This run uses the ASAP7 PDK with modified .lib files. The gates' delay, capacitance and power values were changed, so the results differ from those of the original ASAP7. The other PDK files (.lef, .gds, wire RC) are unchanged.

File: src/rtl/rom_port_arbiter_if.sv
// Requester-side read port of the ROM arbiter: request/grant plus a valid/ready response.
// The master modport belongs to the requester (fetch or load unit), slave to the arbiter.
interface rom_port_arbiter_if #(
  parameter int unsigned WIDTH = 32
) ();

  logic             req;
  logic [WIDTH-1:0] addr;
  logic             gnt;
  logic             rvalid;
  logic [WIDTH-1:0] rdata;
  logic             rready;
  logic             rerr;

  modport master (
    output req,
    output addr,
    output rready,
    input  gnt,
    input  rvalid,
    input  rdata,
    input  rerr
  );

  modport slave (
    input  req,
    input  addr,
    input  rready,
    output gnt,
    output rvalid,
    output rdata,
    output rerr
  );

endinterface

File: src/rtl/rom_port_arbiter.sv
// Two-port (fetch/load) arbiter for a single-port asynchronous ROM, D-priority with I anti-starvation.
// Optional range/alignment checking is compiled in with `define ROM_ADDR_CHECK_EN.
module rom_port_arbiter #(
  parameter int unsigned WIDTH    = 32,
  parameter int unsigned DEPTH    = 2048,
  parameter int unsigned MAX_WAIT = 4
) (
  input  logic                    clock,
  input  logic                    reset,
  rom_port_arbiter_if.slave       i_port,
  rom_port_arbiter_if.slave       d_port,
  output logic [WIDTH-1:0]        rom_address,
  input  logic [WIDTH-1:0]        rom_rdata
);

  localparam int unsigned CntW = $clog2(MAX_WAIT + 1);
  localparam logic [CntW-1:0] CntMax = CntW'(MAX_WAIT);

  if (MAX_WAIT < 1 || DEPTH < 1) begin : g_param_check
    $error("rom_port_arbiter: MAX_WAIT and DEPTH must both be at least 1");
  end

  typedef enum logic {StIdle, StResp} state_e;
  typedef enum logic {OwnI, OwnD} owner_e;

  state_e           state_q, state_d;
  owner_e           owner_q, owner_d;
  logic [CntW-1:0]  starve_q, starve_d;
  logic [WIDTH-1:0] addr_q, addr_d;
  logic             err_q, err_d;

  logic free;
  logic force_i;
  logic i_gnt, d_gnt;
  logic i_own, d_own;

`ifdef ROM_ADDR_CHECK_EN
  function automatic logic addr_err(input logic [WIDTH-1:0] a);
    return (a[1:0] != 2'b00) || ({2'b00, a[WIDTH-1:2]} >= WIDTH'(DEPTH));
  endfunction
`endif

  assign i_own = (state_q == StResp) && (owner_q == OwnI);
  assign d_own = (state_q == StResp) && (owner_q == OwnD);

  // The slot frees up in the same cycle the current owner consumes its response.
  assign free    = (state_q == StIdle) || (i_own && i_port.rready) || (d_own && d_port.rready);
  assign force_i = (starve_q == CntMax);

  // Grants are suppressed while reset is asserted so no request is accepted and then lost.
  assign d_gnt = !reset && free && d_port.req && !(force_i && i_port.req);
  assign i_gnt = !reset && free && i_port.req && !d_gnt;

  always_comb begin
    state_d = state_q;
    owner_d = owner_q;
    addr_d  = addr_q;
    err_d   = err_q;
    if (free) begin
      if (d_gnt) begin
        state_d = StResp;
        owner_d = OwnD;
        addr_d  = d_port.addr;
`ifdef ROM_ADDR_CHECK_EN
        err_d   = addr_err(d_port.addr);
`endif
      end else if (i_gnt) begin
        state_d = StResp;
        owner_d = OwnI;
        addr_d  = i_port.addr;
`ifdef ROM_ADDR_CHECK_EN
        err_d   = addr_err(i_port.addr);
`endif
      end else begin
        state_d = StIdle;
      end
    end
  end

  always_comb begin
    starve_d = '0;
    if (i_port.req && !i_gnt) begin
      starve_d = force_i ? starve_q : starve_q + CntW'(1);
    end
  end

  always_ff @(posedge clock) begin
    if (reset) begin
      state_q  <= StIdle;
      owner_q  <= OwnI;
      starve_q <= '0;
      addr_q   <= '0;
      err_q    <= 1'b0;
    end else begin
      state_q  <= state_d;
      owner_q  <= owner_d;
      starve_q <= starve_d;
      addr_q   <= addr_d;
      err_q    <= err_d;
    end
  end

  assign rom_address = addr_q;

  always_comb begin
    i_port.gnt    = i_gnt;
    d_port.gnt    = d_gnt;
    i_port.rvalid = i_own;
    d_port.rvalid = d_own;
    i_port.rdata  = '0;
    d_port.rdata  = '0;
    i_port.rerr   = 1'b0;
    d_port.rerr   = 1'b0;
`ifdef ROM_ADDR_CHECK_EN
    if (i_own) begin
      i_port.rerr  = err_q;
      i_port.rdata = err_q ? '0 : rom_rdata;
    end
    if (d_own) begin
      d_port.rerr  = err_q;
      d_port.rdata = err_q ? '0 : rom_rdata;
    end
`else
    if (i_own) i_port.rdata = rom_rdata;
    if (d_own) d_port.rdata = rom_rdata;
`endif
  end

endmodule

File: src/flat_wrapper.sv
// flat-port wrapper written by rule: the top's interface ports become plain ports
module rom_port_arbiter_flat 
#(
  parameter int unsigned WIDTH    = 32,
  parameter int unsigned DEPTH    = 2048,
  parameter int unsigned MAX_WAIT = 4
)
  (clock, reset, rom_address, rom_rdata, i_port_req, i_port_addr, i_port_rready, i_port_gnt, i_port_rvalid, i_port_rdata, i_port_rerr, d_port_req, d_port_addr, d_port_rready, d_port_gnt, d_port_rvalid, d_port_rdata, d_port_rerr);
  rom_port_arbiter_if #(.WIDTH(WIDTH)) i_port_i ();
  rom_port_arbiter_if #(.WIDTH(WIDTH)) d_port_i ();
  input  logic clock;
  input  logic reset;
  output logic [WIDTH-1:0] rom_address;
  input  logic [WIDTH-1:0] rom_rdata;
  input wire logic [$bits(i_port_i.req)-1:0] i_port_req;
  input wire logic [$bits(i_port_i.addr)-1:0] i_port_addr;
  input wire logic [$bits(i_port_i.rready)-1:0] i_port_rready;
  output wire logic [$bits(i_port_i.gnt)-1:0] i_port_gnt;
  output wire logic [$bits(i_port_i.rvalid)-1:0] i_port_rvalid;
  output wire logic [$bits(i_port_i.rdata)-1:0] i_port_rdata;
  output wire logic [$bits(i_port_i.rerr)-1:0] i_port_rerr;
  input wire logic [$bits(d_port_i.req)-1:0] d_port_req;
  input wire logic [$bits(d_port_i.addr)-1:0] d_port_addr;
  input wire logic [$bits(d_port_i.rready)-1:0] d_port_rready;
  output wire logic [$bits(d_port_i.gnt)-1:0] d_port_gnt;
  output wire logic [$bits(d_port_i.rvalid)-1:0] d_port_rvalid;
  output wire logic [$bits(d_port_i.rdata)-1:0] d_port_rdata;
  output wire logic [$bits(d_port_i.rerr)-1:0] d_port_rerr;
  assign i_port_i.req = i_port_req;
  assign i_port_i.addr = i_port_addr;
  assign i_port_i.rready = i_port_rready;
  assign i_port_gnt = i_port_i.gnt;
  assign i_port_rvalid = i_port_i.rvalid;
  assign i_port_rdata = i_port_i.rdata;
  assign i_port_rerr = i_port_i.rerr;
  assign d_port_i.req = d_port_req;
  assign d_port_i.addr = d_port_addr;
  assign d_port_i.rready = d_port_rready;
  assign d_port_gnt = d_port_i.gnt;
  assign d_port_rvalid = d_port_i.rvalid;
  assign d_port_rdata = d_port_i.rdata;
  assign d_port_rerr = d_port_i.rerr;
  rom_port_arbiter #(.WIDTH(WIDTH), .DEPTH(DEPTH), .MAX_WAIT(MAX_WAIT)) u_core (.clock(clock), .reset(reset), .i_port(i_port_i), .d_port(d_port_i), .rom_address(rom_address), .rom_rdata(rom_rdata));
endmodule
File: config.mk
export PLATFORM = asap7
export DESIGN_NAME = rom_port_arbiter_flat
export DESIGN_NICKNAME = d
export VERILOG_FILES = /design/src/rtl/rom_port_arbiter_if.sv /design/src/rtl/rom_port_arbiter.sv /design/src/flat_wrapper.sv
export SDC_FILE = /design/constraint.sdc
export NUM_CORES = 1
export LEC_CHECK = 0
export BUFFER_PORTS_ARGS = -buffer_cell BUFx2_ASAP7_75t_R
export CORE_AREA = 1.5 1.5 10.6 10.8
export CORNER = TC
export CTS_BUF_LIST = BUFx16f_ASAP7_75t_R
export DETAILED_ROUTE_END_ITERATION = 10
export DIE_AREA = 0 0 12.1 12.3
export HOLD_SLACK_MARGIN = 15.0
export PLACE_DENSITY = 0.93
export SLEW_MARGIN = 20
export SYNTH_ARGS = -nofsm -noshare
export SYNTH_HDL_FRONTEND = slang
export SYNTH_SLANG_ARGS = --single-unit
export TC_NLDM_LIB_FILES = /design/modified/asap7sc7p5t_AO_RVT_TT_nldm_211120.lib /design/modified/asap7sc7p5t_INVBUF_RVT_TT_nldm_220122.lib /design/modified/asap7sc7p5t_OA_RVT_TT_nldm_211120.lib /design/modified/asap7sc7p5t_SIMPLE_RVT_TT_nldm_211120.lib /design/modified/asap7sc7p5t_SEQ_RVT_TT_nldm_220123.lib
File: constraint.sdc
# times in ps, capacitances in fF
create_clock -name clock -period 320 [get_ports clock]
set_input_delay 48 -clock clock [delete_from_list [all_inputs] [get_ports clock]]
set_output_delay 48 -clock clock [all_outputs]
set_load 1 [all_outputs]
File: asap7_excerpts/config.mk
# Some lines of asap7/config.mk
# The design's config.mk overrides what is set with ?=.
export DONT_USE_CELLS          = *x1p*_ASAP7* *xp*_ASAP7*
export DONT_USE_CELLS          += SDF* ICG*
export IO_PLACER_H             ?= M4
export IO_PLACER_V             ?= M5
export PLACE_DENSITY ?= 0.60
export MIN_ROUTING_LAYER       ?= M2
export MIN_CLK_ROUTING_LAYER   ?= M4
export MAX_ROUTING_LAYER       ?= M7
File: asap7_excerpts/tech.lef
# Some lines of asap7/lef/asap7_tech_1x_201209.lef
LAYER M2
  TYPE ROUTING ;
  DIRECTION HORIZONTAL ;
  WIDTH 0.018 ;
  PITCH 0.045 0.036 ;
END M2
LAYER M3
  TYPE ROUTING ;
  DIRECTION VERTICAL ;
  PITCH 0.036 ;
  WIDTH 0.018 ;
END M3
LAYER M4
  TYPE ROUTING ;
  DIRECTION HORIZONTAL ;
  PITCH 0.048 ;
  WIDTH 0.024 ;
END M4
LAYER M5
  TYPE ROUTING ;
  DIRECTION VERTICAL ;
  PITCH 0.048 ;
  WIDTH 0.024 ;
END M5
LAYER M6
  TYPE ROUTING ;
  DIRECTION HORIZONTAL ;
  PITCH 0.064 ;
  WIDTH 0.032 ;
END M6
LAYER M7
  TYPE ROUTING ;
  DIRECTION VERTICAL ;
  PITCH 0.064 ;
  WIDTH 0.032 ;
  TYPE ROUTING ;
  DIRECTION VERTICAL ;
END M7
# Some lines of asap7/lef/asap7sc7p5t_28_R_1x_220121a.lef
SITE asap7sc7p5t
  CLASS CORE ;
  SIZE 0.054 BY 0.270 ;
END asap7sc7p5t
File: asap7_excerpts/setRC.tcl
# Some lines of asap7/setRC.tcl
# kohm/um and fF/um, for estimates until the routed wires are extracted.
set_layer_rc -layer M2 -resistance 4.62311E-02 -capacitance 1.84542E-01
set_layer_rc -layer M3 -resistance 3.63251E-02 -capacitance 1.53955E-01
set_layer_rc -layer M4 -resistance 2.03083E-02 -capacitance 1.89434E-01
set_layer_rc -layer M5 -resistance 1.93005E-02 -capacitance 1.71593E-01
set_layer_rc -layer M6 -resistance 1.18619E-02 -capacitance 1.76146E-01
set_layer_rc -layer M7 -resistance 1.25311E-02 -capacitance 1.47030E-01
set_wire_rc -signal -resistance 3.23151E-02 -capacitance 1.73323E-01
set_wire_rc -clock -resistance 5.13971E-02 -capacitance 1.44549E-01
File: asap7_excerpts/modified/cells.lib
/* modified .lib: these are not the original PDK's values */
/* Excerpt of the modified library that the flow read. It holds, for a selection of cell families,
   the type with the most instances after synthesis. Some cells of the worst setup path after
   synthesis are included. Some of that path's arcs have their delay table, with only the index
   points near the path's slews and loads. The other tables are samples, cut to their first index
   points. Units and nominal conditions, the same in each file, are given once. Everything else is
   left out. */
/* /design/modified/asap7sc7p5t_AO_RVT_TT_nldm_211120.lib (modified) */
library (asap7sc7p5t_AO_RVT_TT_nldm_211120) {
  delay_model : table_lookup;
  capacitive_load_unit (1,ff);
  leakage_power_unit : "1pW";
  time_unit : "1ps";
  voltage_unit : "1V";
  nom_voltage : 0.7;
  lu_table_template (delay_template_7x7_x1) {
    variable_1 : input_net_transition;
    variable_2 : total_output_net_capacitance;
  }
  cell (AO21x1_ASAP7_75t_R) {
    area : 0.08748;
    leakage_power () {
      value : 203.839;
    }
    pin (Y) {
      direction : output;
      function : "(A1 * A2) + (B)";
      timing () {
        related_pin : "A2";
        timing_sense : positive_unate;
        timing_type : combinational;
        cell_fall (delay_template_7x7_x1) {
          index_1 ("10, 20");
          index_2 ("0.72, 1.44");
          values ( \
            "15.4439, 17.7392", \
            "17.7373, 20.0263" \
          );
        }
      }
    }
    pin (A1) {
      direction : input;
      capacitance : 0.417019;
    }
    pin (A2) {
      direction : input;
      capacitance : 0.427515;
    }
    pin (B) {
      direction : input;
      capacitance : 0.428053;
    }
  }
}
/* /design/modified/asap7sc7p5t_INVBUF_RVT_TT_nldm_220122.lib (modified) */
library (asap7sc7p5t_INVBUF_RVT_TT_nldm_211120) {
  lu_table_template (delay_template_7x7_x1) {
    variable_1 : input_net_transition;
    variable_2 : total_output_net_capacitance;
  }
  cell (BUFx2_ASAP7_75t_R) {
    area : 0.0729;
    leakage_power () {
      value : 163.711;
    }
    pin (Y) {
      direction : output;
      function : "A";
      timing () {
        related_pin : "A";
        timing_sense : positive_unate;
        timing_type : combinational;
        cell_rise (delay_template_7x7_x1) {
          index_1 ("5, 10, 20");
          index_2 ("1.44, 2.88");
          values ( \
            "9.42651, 11.2721", \
            "10.416, 12.2228", \
            "12.2142, 14.0333" \
          );
        }
      }
    }
    pin (A) {
      direction : input;
      capacitance : 0.560993;
    }
  }
  cell (INVx1_ASAP7_75t_R) {
    area : 0.04374;
    leakage_power () {
      value : 55.2515;
    }
    pin (Y) {
      direction : output;
      function : "!A";
      timing () {
        related_pin : "A";
        timing_sense : negative_unate;
        timing_type : combinational;
        cell_rise (delay_template_7x7_x1) {
          index_1 ("5, 10, 20");
          index_2 ("0.72, 1.44");
          values ( \
            "5.11129, 7.28253", \
            "6.43753, 8.59577", \
            "8.57897, 11.2988" \
          );
        }
        cell_fall (delay_template_7x7_x1) {
          index_1 ("5, 10");
          index_2 ("0.72, 1.44, 2.88");
          values ( \
            "4.44383, 6.2132, 9.67779", \
            "5.70763, 7.5181, 10.9792" \
          );
        }
      }
    }
    pin (A) {
      direction : input;
      capacitance : 0.619928;
    }
  }
}
/* /design/modified/asap7sc7p5t_OA_RVT_TT_nldm_211120.lib (modified) */
library (asap7sc7p5t_OA_RVT_TT_nldm_211120) {
  lu_table_template (delay_template_7x7_x1) {
    variable_1 : input_net_transition;
    variable_2 : total_output_net_capacitance;
  }
  power_lut_template (power_template_7x7_x1) {
    variable_1 : input_transition_time;
    variable_2 : total_output_net_capacitance;
  }
  cell (OA211x2_ASAP7_75t_R) {
    area : 0.11664;
    leakage_power () {
      value : 320.061;
    }
    pin (Y) {
      direction : output;
      function : "(A1 * B * C) + (A2 * B * C)";
      timing () {
        related_pin : "A1";
        timing_sense : positive_unate;
        timing_type : combinational;
        cell_rise (delay_template_7x7_x1) {
          index_1 ("5, 10, 20");
          index_2 ("1.44, 2.88");
          values ( \
            "14.848, 17.211", \
            "15.6433, 18.0093", \
            "17.3902, 19.7476" \
          );
        }
      }
      internal_power () {
        related_pin : "C";
        when : "(!A1 * A2 * B)";
        rise_power (power_template_7x7_x1) {
          index_1 ("5, 10");
          index_2 ("1.44, 2.88, 5.76");
          values ( \
            "0.131365, 0.13568, 0.141193", \
            "0.129989, 0.134401, 0.140293" \
          );
        }
      }
    }
    pin (A1) {
      direction : input;
      capacitance : 0.502735;
    }
    pin (A2) {
      direction : input;
      capacitance : 0.532415;
    }
    pin (B) {
      direction : input;
      capacitance : 0.405626;
    }
    pin (C) {
      direction : input;
      capacitance : 0.416588;
    }
  }
}
/* /design/modified/asap7sc7p5t_SIMPLE_RVT_TT_nldm_211120.lib (modified) */
library (asap7sc7p5t_SIMPLE_RVT_TT_nldm_211120) {
  lu_table_template (delay_template_7x7_x1) {
    variable_1 : input_net_transition;
    variable_2 : total_output_net_capacitance;
  }
  power_lut_template (power_template_7x7_x1) {
    variable_1 : input_transition_time;
    variable_2 : total_output_net_capacitance;
  }
  cell (AND2x2_ASAP7_75t_R) {
    area : 0.08748;
    leakage_power () {
      value : 178.245;
    }
    pin (Y) {
      direction : output;
      function : "(A * B)";
      timing () {
        related_pin : "A";
        timing_sense : positive_unate;
        timing_type : combinational;
        cell_rise (delay_template_7x7_x1) {
          index_1 ("5, 10");
          index_2 ("1.44, 2.88, 5.76");
          values ( \
            "15.8935, 18.8242, 23.9161", \
            "16.8842, 19.8061, 24.9176" \
          );
        }
      }
      internal_power () {
        related_pin : "B";
        rise_power (power_template_7x7_x1) {
          index_1 ("5, 10");
          index_2 ("1.44, 2.88, 5.76");
          values ( \
            "0.196109, 0.204987, 0.214078", \
            "0.192321, 0.201102, 0.210401" \
          );
        }
      }
    }
    pin (A) {
      direction : input;
      capacitance : 0.352828;
    }
    pin (B) {
      direction : input;
      capacitance : 0.384215;
    }
  }
  cell (NAND2x1_ASAP7_75t_R) {
    area : 0.08748;
    leakage_power () {
      value : 110.395;
    }
    pin (Y) {
      direction : output;
      function : "(!A) + (!B)";
      timing () {
        related_pin : "A";
        timing_sense : negative_unate;
        timing_type : combinational;
        cell_rise (delay_template_7x7_x1) {
          index_1 ("5, 10, 20");
          index_2 ("0.72, 1.44");
          values ( \
            "6.22626, 8.00478", \
            "7.2555, 9.0924", \
            "9.45042, 11.2527" \
          );
        }
      }
    }
    pin (A) {
      direction : input;
      capacitance : 0.772343;
    }
    pin (B) {
      direction : input;
      capacitance : 0.772458;
    }
  }
  cell (NOR2x1_ASAP7_75t_R) {
    area : 0.08748;
    leakage_power () {
      value : 115.709;
    }
    pin (Y) {
      direction : output;
      function : "(!A * !B)";
      timing () {
        related_pin : "A";
        timing_sense : negative_unate;
        timing_type : combinational;
        cell_rise (delay_template_7x7_x1) {
          index_1 ("5, 10, 20");
          index_2 ("0.72, 1.44");
          values ( \
            "5.60268, 7.29635", \
            "6.51035, 8.2174", \
            "7.95149, 9.85099" \
          );
        }
      }
    }
    pin (A) {
      direction : input;
      capacitance : 0.781061;
    }
    pin (B) {
      direction : input;
      capacitance : 0.7934;
    }
  }
  cell (OR3x1_ASAP7_75t_R) {
    area : 0.08748;
    leakage_power () {
      value : 116.568;
    }
    pin (Y) {
      direction : output;
      function : "(A) + (B) + (C)";
      timing () {
        related_pin : "C";
        timing_sense : positive_unate;
        timing_type : combinational;
        cell_fall (delay_template_7x7_x1) {
          index_1 ("5, 10, 20");
          index_2 ("0.72, 1.44");
          values ( \
            "24.6053, 27.7514", \
            "25.5851, 28.7503", \
            "27.423, 30.5838" \
          );
        }
      }
    }
    pin (A) {
      direction : input;
      capacitance : 0.585594;
    }
    pin (B) {
      direction : input;
      capacitance : 0.547531;
    }
    pin (C) {
      direction : input;
      capacitance : 0.547815;
    }
  }
  cell (OR4x1_ASAP7_75t_R) {
    area : 0.10206;
    pin (Y) {
      direction : output;
      function : "(A) + (B) + (C) + (D)";
      timing () {
        related_pin : "D";
        timing_sense : positive_unate;
        timing_type : combinational;
        cell_fall (delay_template_7x7_x1) {
          index_1 ("5, 10");
          index_2 ("0.72, 1.44, 2.88");
          values ( \
            "32.2731, 35.8554, 41.6625", \
            "33.1624, 36.7337, 42.5398" \
          );
        }
      }
    }
    pin (A) {
      direction : input;
      capacitance : 0.590213;
    }
    pin (B) {
      direction : input;
      capacitance : 0.546336;
    }
    pin (C) {
      direction : input;
      capacitance : 0.542299;
    }
    pin (D) {
      direction : input;
      capacitance : 0.56156;
    }
  }
  cell (TIELOx1_ASAP7_75t_R) {
    area : 0.04374;
    leakage_power () {
      value : 2.36749;
    }
    pin (L) {
      direction : output;
      function : "0";
    }
  }
  cell (XOR2x2_ASAP7_75t_R) {
    area : 0.16038;
    leakage_power () {
      value : 251.26;
    }
    pin (Y) {
      direction : output;
      function : "(A * !B) + (!A * B)";
      timing () {
        related_pin : "A";
        timing_sense : positive_unate;
        timing_type : combinational;
        when : "!B";
        cell_rise (delay_template_7x7_x1) {
          index_1 ("5, 10");
          index_2 ("1.44, 2.88");
          values ( \
            "18.8138, 22.0046", \
            "19.7991, 22.9876" \
          );
        }
      }
    }
    pin (A) {
      direction : input;
      capacitance : 0.884004;
    }
    pin (B) {
      direction : input;
      capacitance : 0.93315;
    }
  }
}
/* /design/modified/asap7sc7p5t_SEQ_RVT_TT_nldm_220123.lib (modified) */
library (asap7sc7p5t_SEQ_RVT_TT_nldm_220123) {
  lu_table_template (delay_template_7x7) {
    variable_1 : input_net_transition;
    variable_2 : total_output_net_capacitance;
  }
  power_lut_template (passive_power_template_7x1) {
    variable_1 : input_transition_time;
  }
  cell (DFFHQNx1_ASAP7_75t_R) {
    area : 0.2916;
    leakage_power () {
      value : 496.232;
    }
    pin (QN) {
      direction : output;
      function : "IQN";
      timing () {
        related_pin : "CLK";
        timing_sense : non_unate;
        timing_type : rising_edge;
        cell_rise (delay_template_7x7) {
          index_1 ("5, 10, 20");
          index_2 ("0.72, 1.44");
          values ( \
            "30.4756, 33.643", \
            "31.5973, 34.7683", \
            "33.7152, 36.8871" \
          );
        }
      }
    }
    pin (CLK) {
      direction : input;
      capacitance : 0.398778;
      internal_power () {
        when : "(!D * !QN)";
        fall_power (passive_power_template_7x1) {
          index_1 ("5, 10");
          values ( \
            "0.522192, 0.519069" \
          );
        }
      }
    }
    pin (D) {
      direction : input;
      capacitance : 0.46941;
    }
    ff (IQN,IQNN) {
      clocked_on : "CLK";
      next_state : "!D";
    }
  }
}
(results with the modified .lib)
# Cells and area after synthesis, for the excerpt's cell types
# synth_cell_usage
cell,n,area_um2
AND2x2,66,5.774
BUFx2,53,3.864
INVx1,40,1.750
DFFHQNx1,37,10.789
AO21x1,35,3.062
OA211x2,34,3.966
NAND2x1,34,2.974
NOR2x1,3,0.262
OR3x1,3,0.262
XOR2x2,1,0.160
OR4x1,1,0.102
TIELOx1,1,0.044
types not in the excerpt (10),48,4.593
all cells,356,37.602

# Worst setup path after synthesis, arc by arc
# Ideal clock, no wire load.
# synth_launch
path_kind,input to output
port_arrival_ps,48.0
# synth_arcs
cell,pins,edges,in_slew_ps,load_fF,arc_delay_ps
INVx1,A to Y,rise to fall,0.0,1.11,4.1
OR4x1,D to Y,fall to fall,6.3,0.43,31.0
AO21x1,A2 to Y,fall to fall,10.5,0.94,16.3
OR3x1,C to Y,fall to fall,8.6,1.03,26.7
INVx1,A to Y,fall to rise,12.4,1.00,7.8
# synth_path_end
t_arrival_ps,134.0
required_ps,272.0
slack_ps,138.0

(results with the modified .lib)
==> results.toml <==
[drt]
wl_m3_um = 432
wl_m4_um = 195
routed_wl_mm = 1.090
vias_per_cell = 5.967
wl_m2_um = 375
drt_iter0_drc = 62
antenna_left = 0
first_pass_iters = 2
wl_per_cell_um = 1.889
vias = 3443
drt_drc_violations_left = 0

[global_route]
grt_pass1_vias = 3412
grt_usage_pct = 8.546
m3_usage_pct = 14.99
m4_usage_pct = 7.067
grt_pass1_wl_mm = 1.663
grt_max_degree = 46
use_m2_pct = 16.37
overflow = 0
busiest_layer = "M2"

[cells_and_area]
diodes = 0
finalNetCount = 610
final_common_cell = "BUFx2"
drive_gt1_share_pct = 62.67
final_cell_mix = "201 x BUFx2, 66 x AND2x2, 40 x INVx1"
syn_to_final_growth_pct = 37.03

[placement]
io_buffers = 201
routabilityCongestion = 0.5626
dp_hpwl_um = 907.9

[cts]
ctsLongestPathBuffers = 2
clk_pin_slew_ps = 6
root_buffer = "BUFx16f"
cts_hold_buffers = 0
h-tree-depth = 2
post-cts-setup-buffers = 0
cts_tree = "done"
clock-sinks = 37
cts_resized = 0
numCtsBuffers = 5
clock_latency_ps = 21

[logic_synthesis]
yosys_register_bits = 37
ys_types = 22
netlist_area_um2 = 37.60
ys_seq_area_share_pct = 28.69
synthCells = 356
synth_warnings = 1
avgSynthCellArea_um2 = 0.1056

[pwr]
ir_worst_vdd_mv = 2.949
powerDensity_nw_per_um2 = 7908
seqPwrFrac_pct = 36.6
power_uw = 407.5
combPwrFrac_pct = 28.2
p_int_uw = 290.5
power.static_leakage_nw = 71.35
p_sw_uw = 117.0
p_clk_share_pct = 35.2
p_sw_share_pct = 28.70

[setup_path]
cp.buffers_inverters = 4
worstSetupEndpointType = "output port"
startpoint_type = "register"
crit_arrival_ps = 208
worstPathRequired_ps = 272
path_class = "register to output port"
slowest_stage = "DFFHQNx1"
crit_chain = "INVx2 -> OA211x2 -> OR3x2 -> BUFx3 -> INVx4 -> BUFx2"
cp_top_family = "buffers and inverters"
cpPeakStageDelay_ps = 36
critical_path.max_fanout = 34

[timing]
clock_skew_ps = 1.333
fin_crit_sh_pct = 79.85
slew_violations = 0
hold_viol = 0
period_minus_slack_ps = 255.5
worst_pin_slew_ps = 93.28
fin_tns_setup_ps = 0
rsz0062_at_grt = "no"
fmax_mhz = 3913
setup_viol = 0
slew_headroom_pct = 70.85

[die]
dieHeight_um = 12.30
die_area_um2 = 148.8
rows = 34
io_pins = 204
coreArea_um2 = 83.28
start_util_pct = 45.15
fp.dieW_um = 12.10

[job]
cap_viol_max_count = 0

[status]
outcome = "finished clean"

[worst_hold_path]
hp-class = "input pin to register"
[layout make-up]
cell class / instances / area (um2)
clock buffers: 5 / 1.604
clock inverters: 3 / 0.2333
fillers: 433 / 31.76
inverters: 42 / 1.895
multi-input cells: 214 / 19.84
flip-flops and latches: 37 / 10.79
well taps: 68 / 1.983
tie cells: 2 / 0.08748
repair buffers: 206 / 15.09
[stage by stage]
stage / util [%] / std cells / cell area, um2 / hold WS, ps / setup slack [ps]
after global placement: 59.66 / 569 / 49.69 / 45.93 / 90.62
after CTS: 61.87 / 577 / 51.53 / 46.11 / 64.60
final: 61.87 / 577 / 51.53 / 46.36 / 64.47
after global routing: 61.87 / 577 / 51.53 / 46.17 / 53.25
after detailed placement: 59.66 / 569 / 49.69 / 45.58 / 87.68
after floorplan: - / 357 / 37.65 / 44.09 / 138.0
[worst paths after layout]
path	from	to	slack [ps]	depth (start not counted)
setup / recovery	u_core.state_q	d_port_gnt	64	6
hold / removal	reset	u_core.owner_q	46	3
setup reg to reg	u_core.state_q	u_core.rom_address[23]	106	7
hold reg to reg	u_core.starve_q[2]	u_core.starve_q[0]	47	1
[state kept, by name (all words and copies together) (netlist names)]
name                cells
u_core.state_q          1
u_core.starve_q         3
u_core.rom_address     32
u_core.owner_q          1
[power groups by stage]
stage                     sequential [mW]  clock (mW)  combinational (mW)
after floorplan                     0.150           0              0.0832
after global placement              0.151           0               0.113
after detailed placement            0.151           0               0.115
after CTS                           0.149       0.144               0.116
after global routing                0.150       0.149               0.122
final                               0.149       0.143               0.115
[routing by layer]
layer	share of wire (%)	vias to the layer above
M2	34	1658
M5	8.0	0
M4	18	84
M1	-	1410
M6	0	0
M3	40	291
M7	0	-
[cells in the mapped netlist, drive strengths merged]
master	n	area, um2
OA211	34	3.966
AND4	1	0.1021
BUF	62	5.030
DFFHQN	37	10.79
AO21	35	3.062
OR4	1	0.1021
XOR2	1	0.1604
OA21	1	0.1021
TIELO	1	0.04374
NOR2	3	0.2624
INV	42	1.895
AND3	34	2.974
AND2	66	5.774
NAND2	34	2.974
OR3	4	0.3645
[worst register-to-register path: cells and delay by family (launching register included)]
kind	cells	stage delay (ps)
AO/OA/AOI/OAI	3	75
buffers and inverters	3	66
flip-flops	1	36
AND/OR/NAND/NOR	1	29
[cell families (layout without fill, tap and decap cells)]
family                    after synthesis  in the layout  share of synthesized area (%)
and+or+nand+nor                       143            143                          33.39
other                                   1              2                         0.1163
xor gates and xnor gates                1              1                         0.4265
buffers and inverters                 104            256                          18.42
AOI/OAI and AO/OA                      70             70                          18.96
DFF                                    37             37                          28.69
No activity file was read; power rests on OpenSTA's default activity.
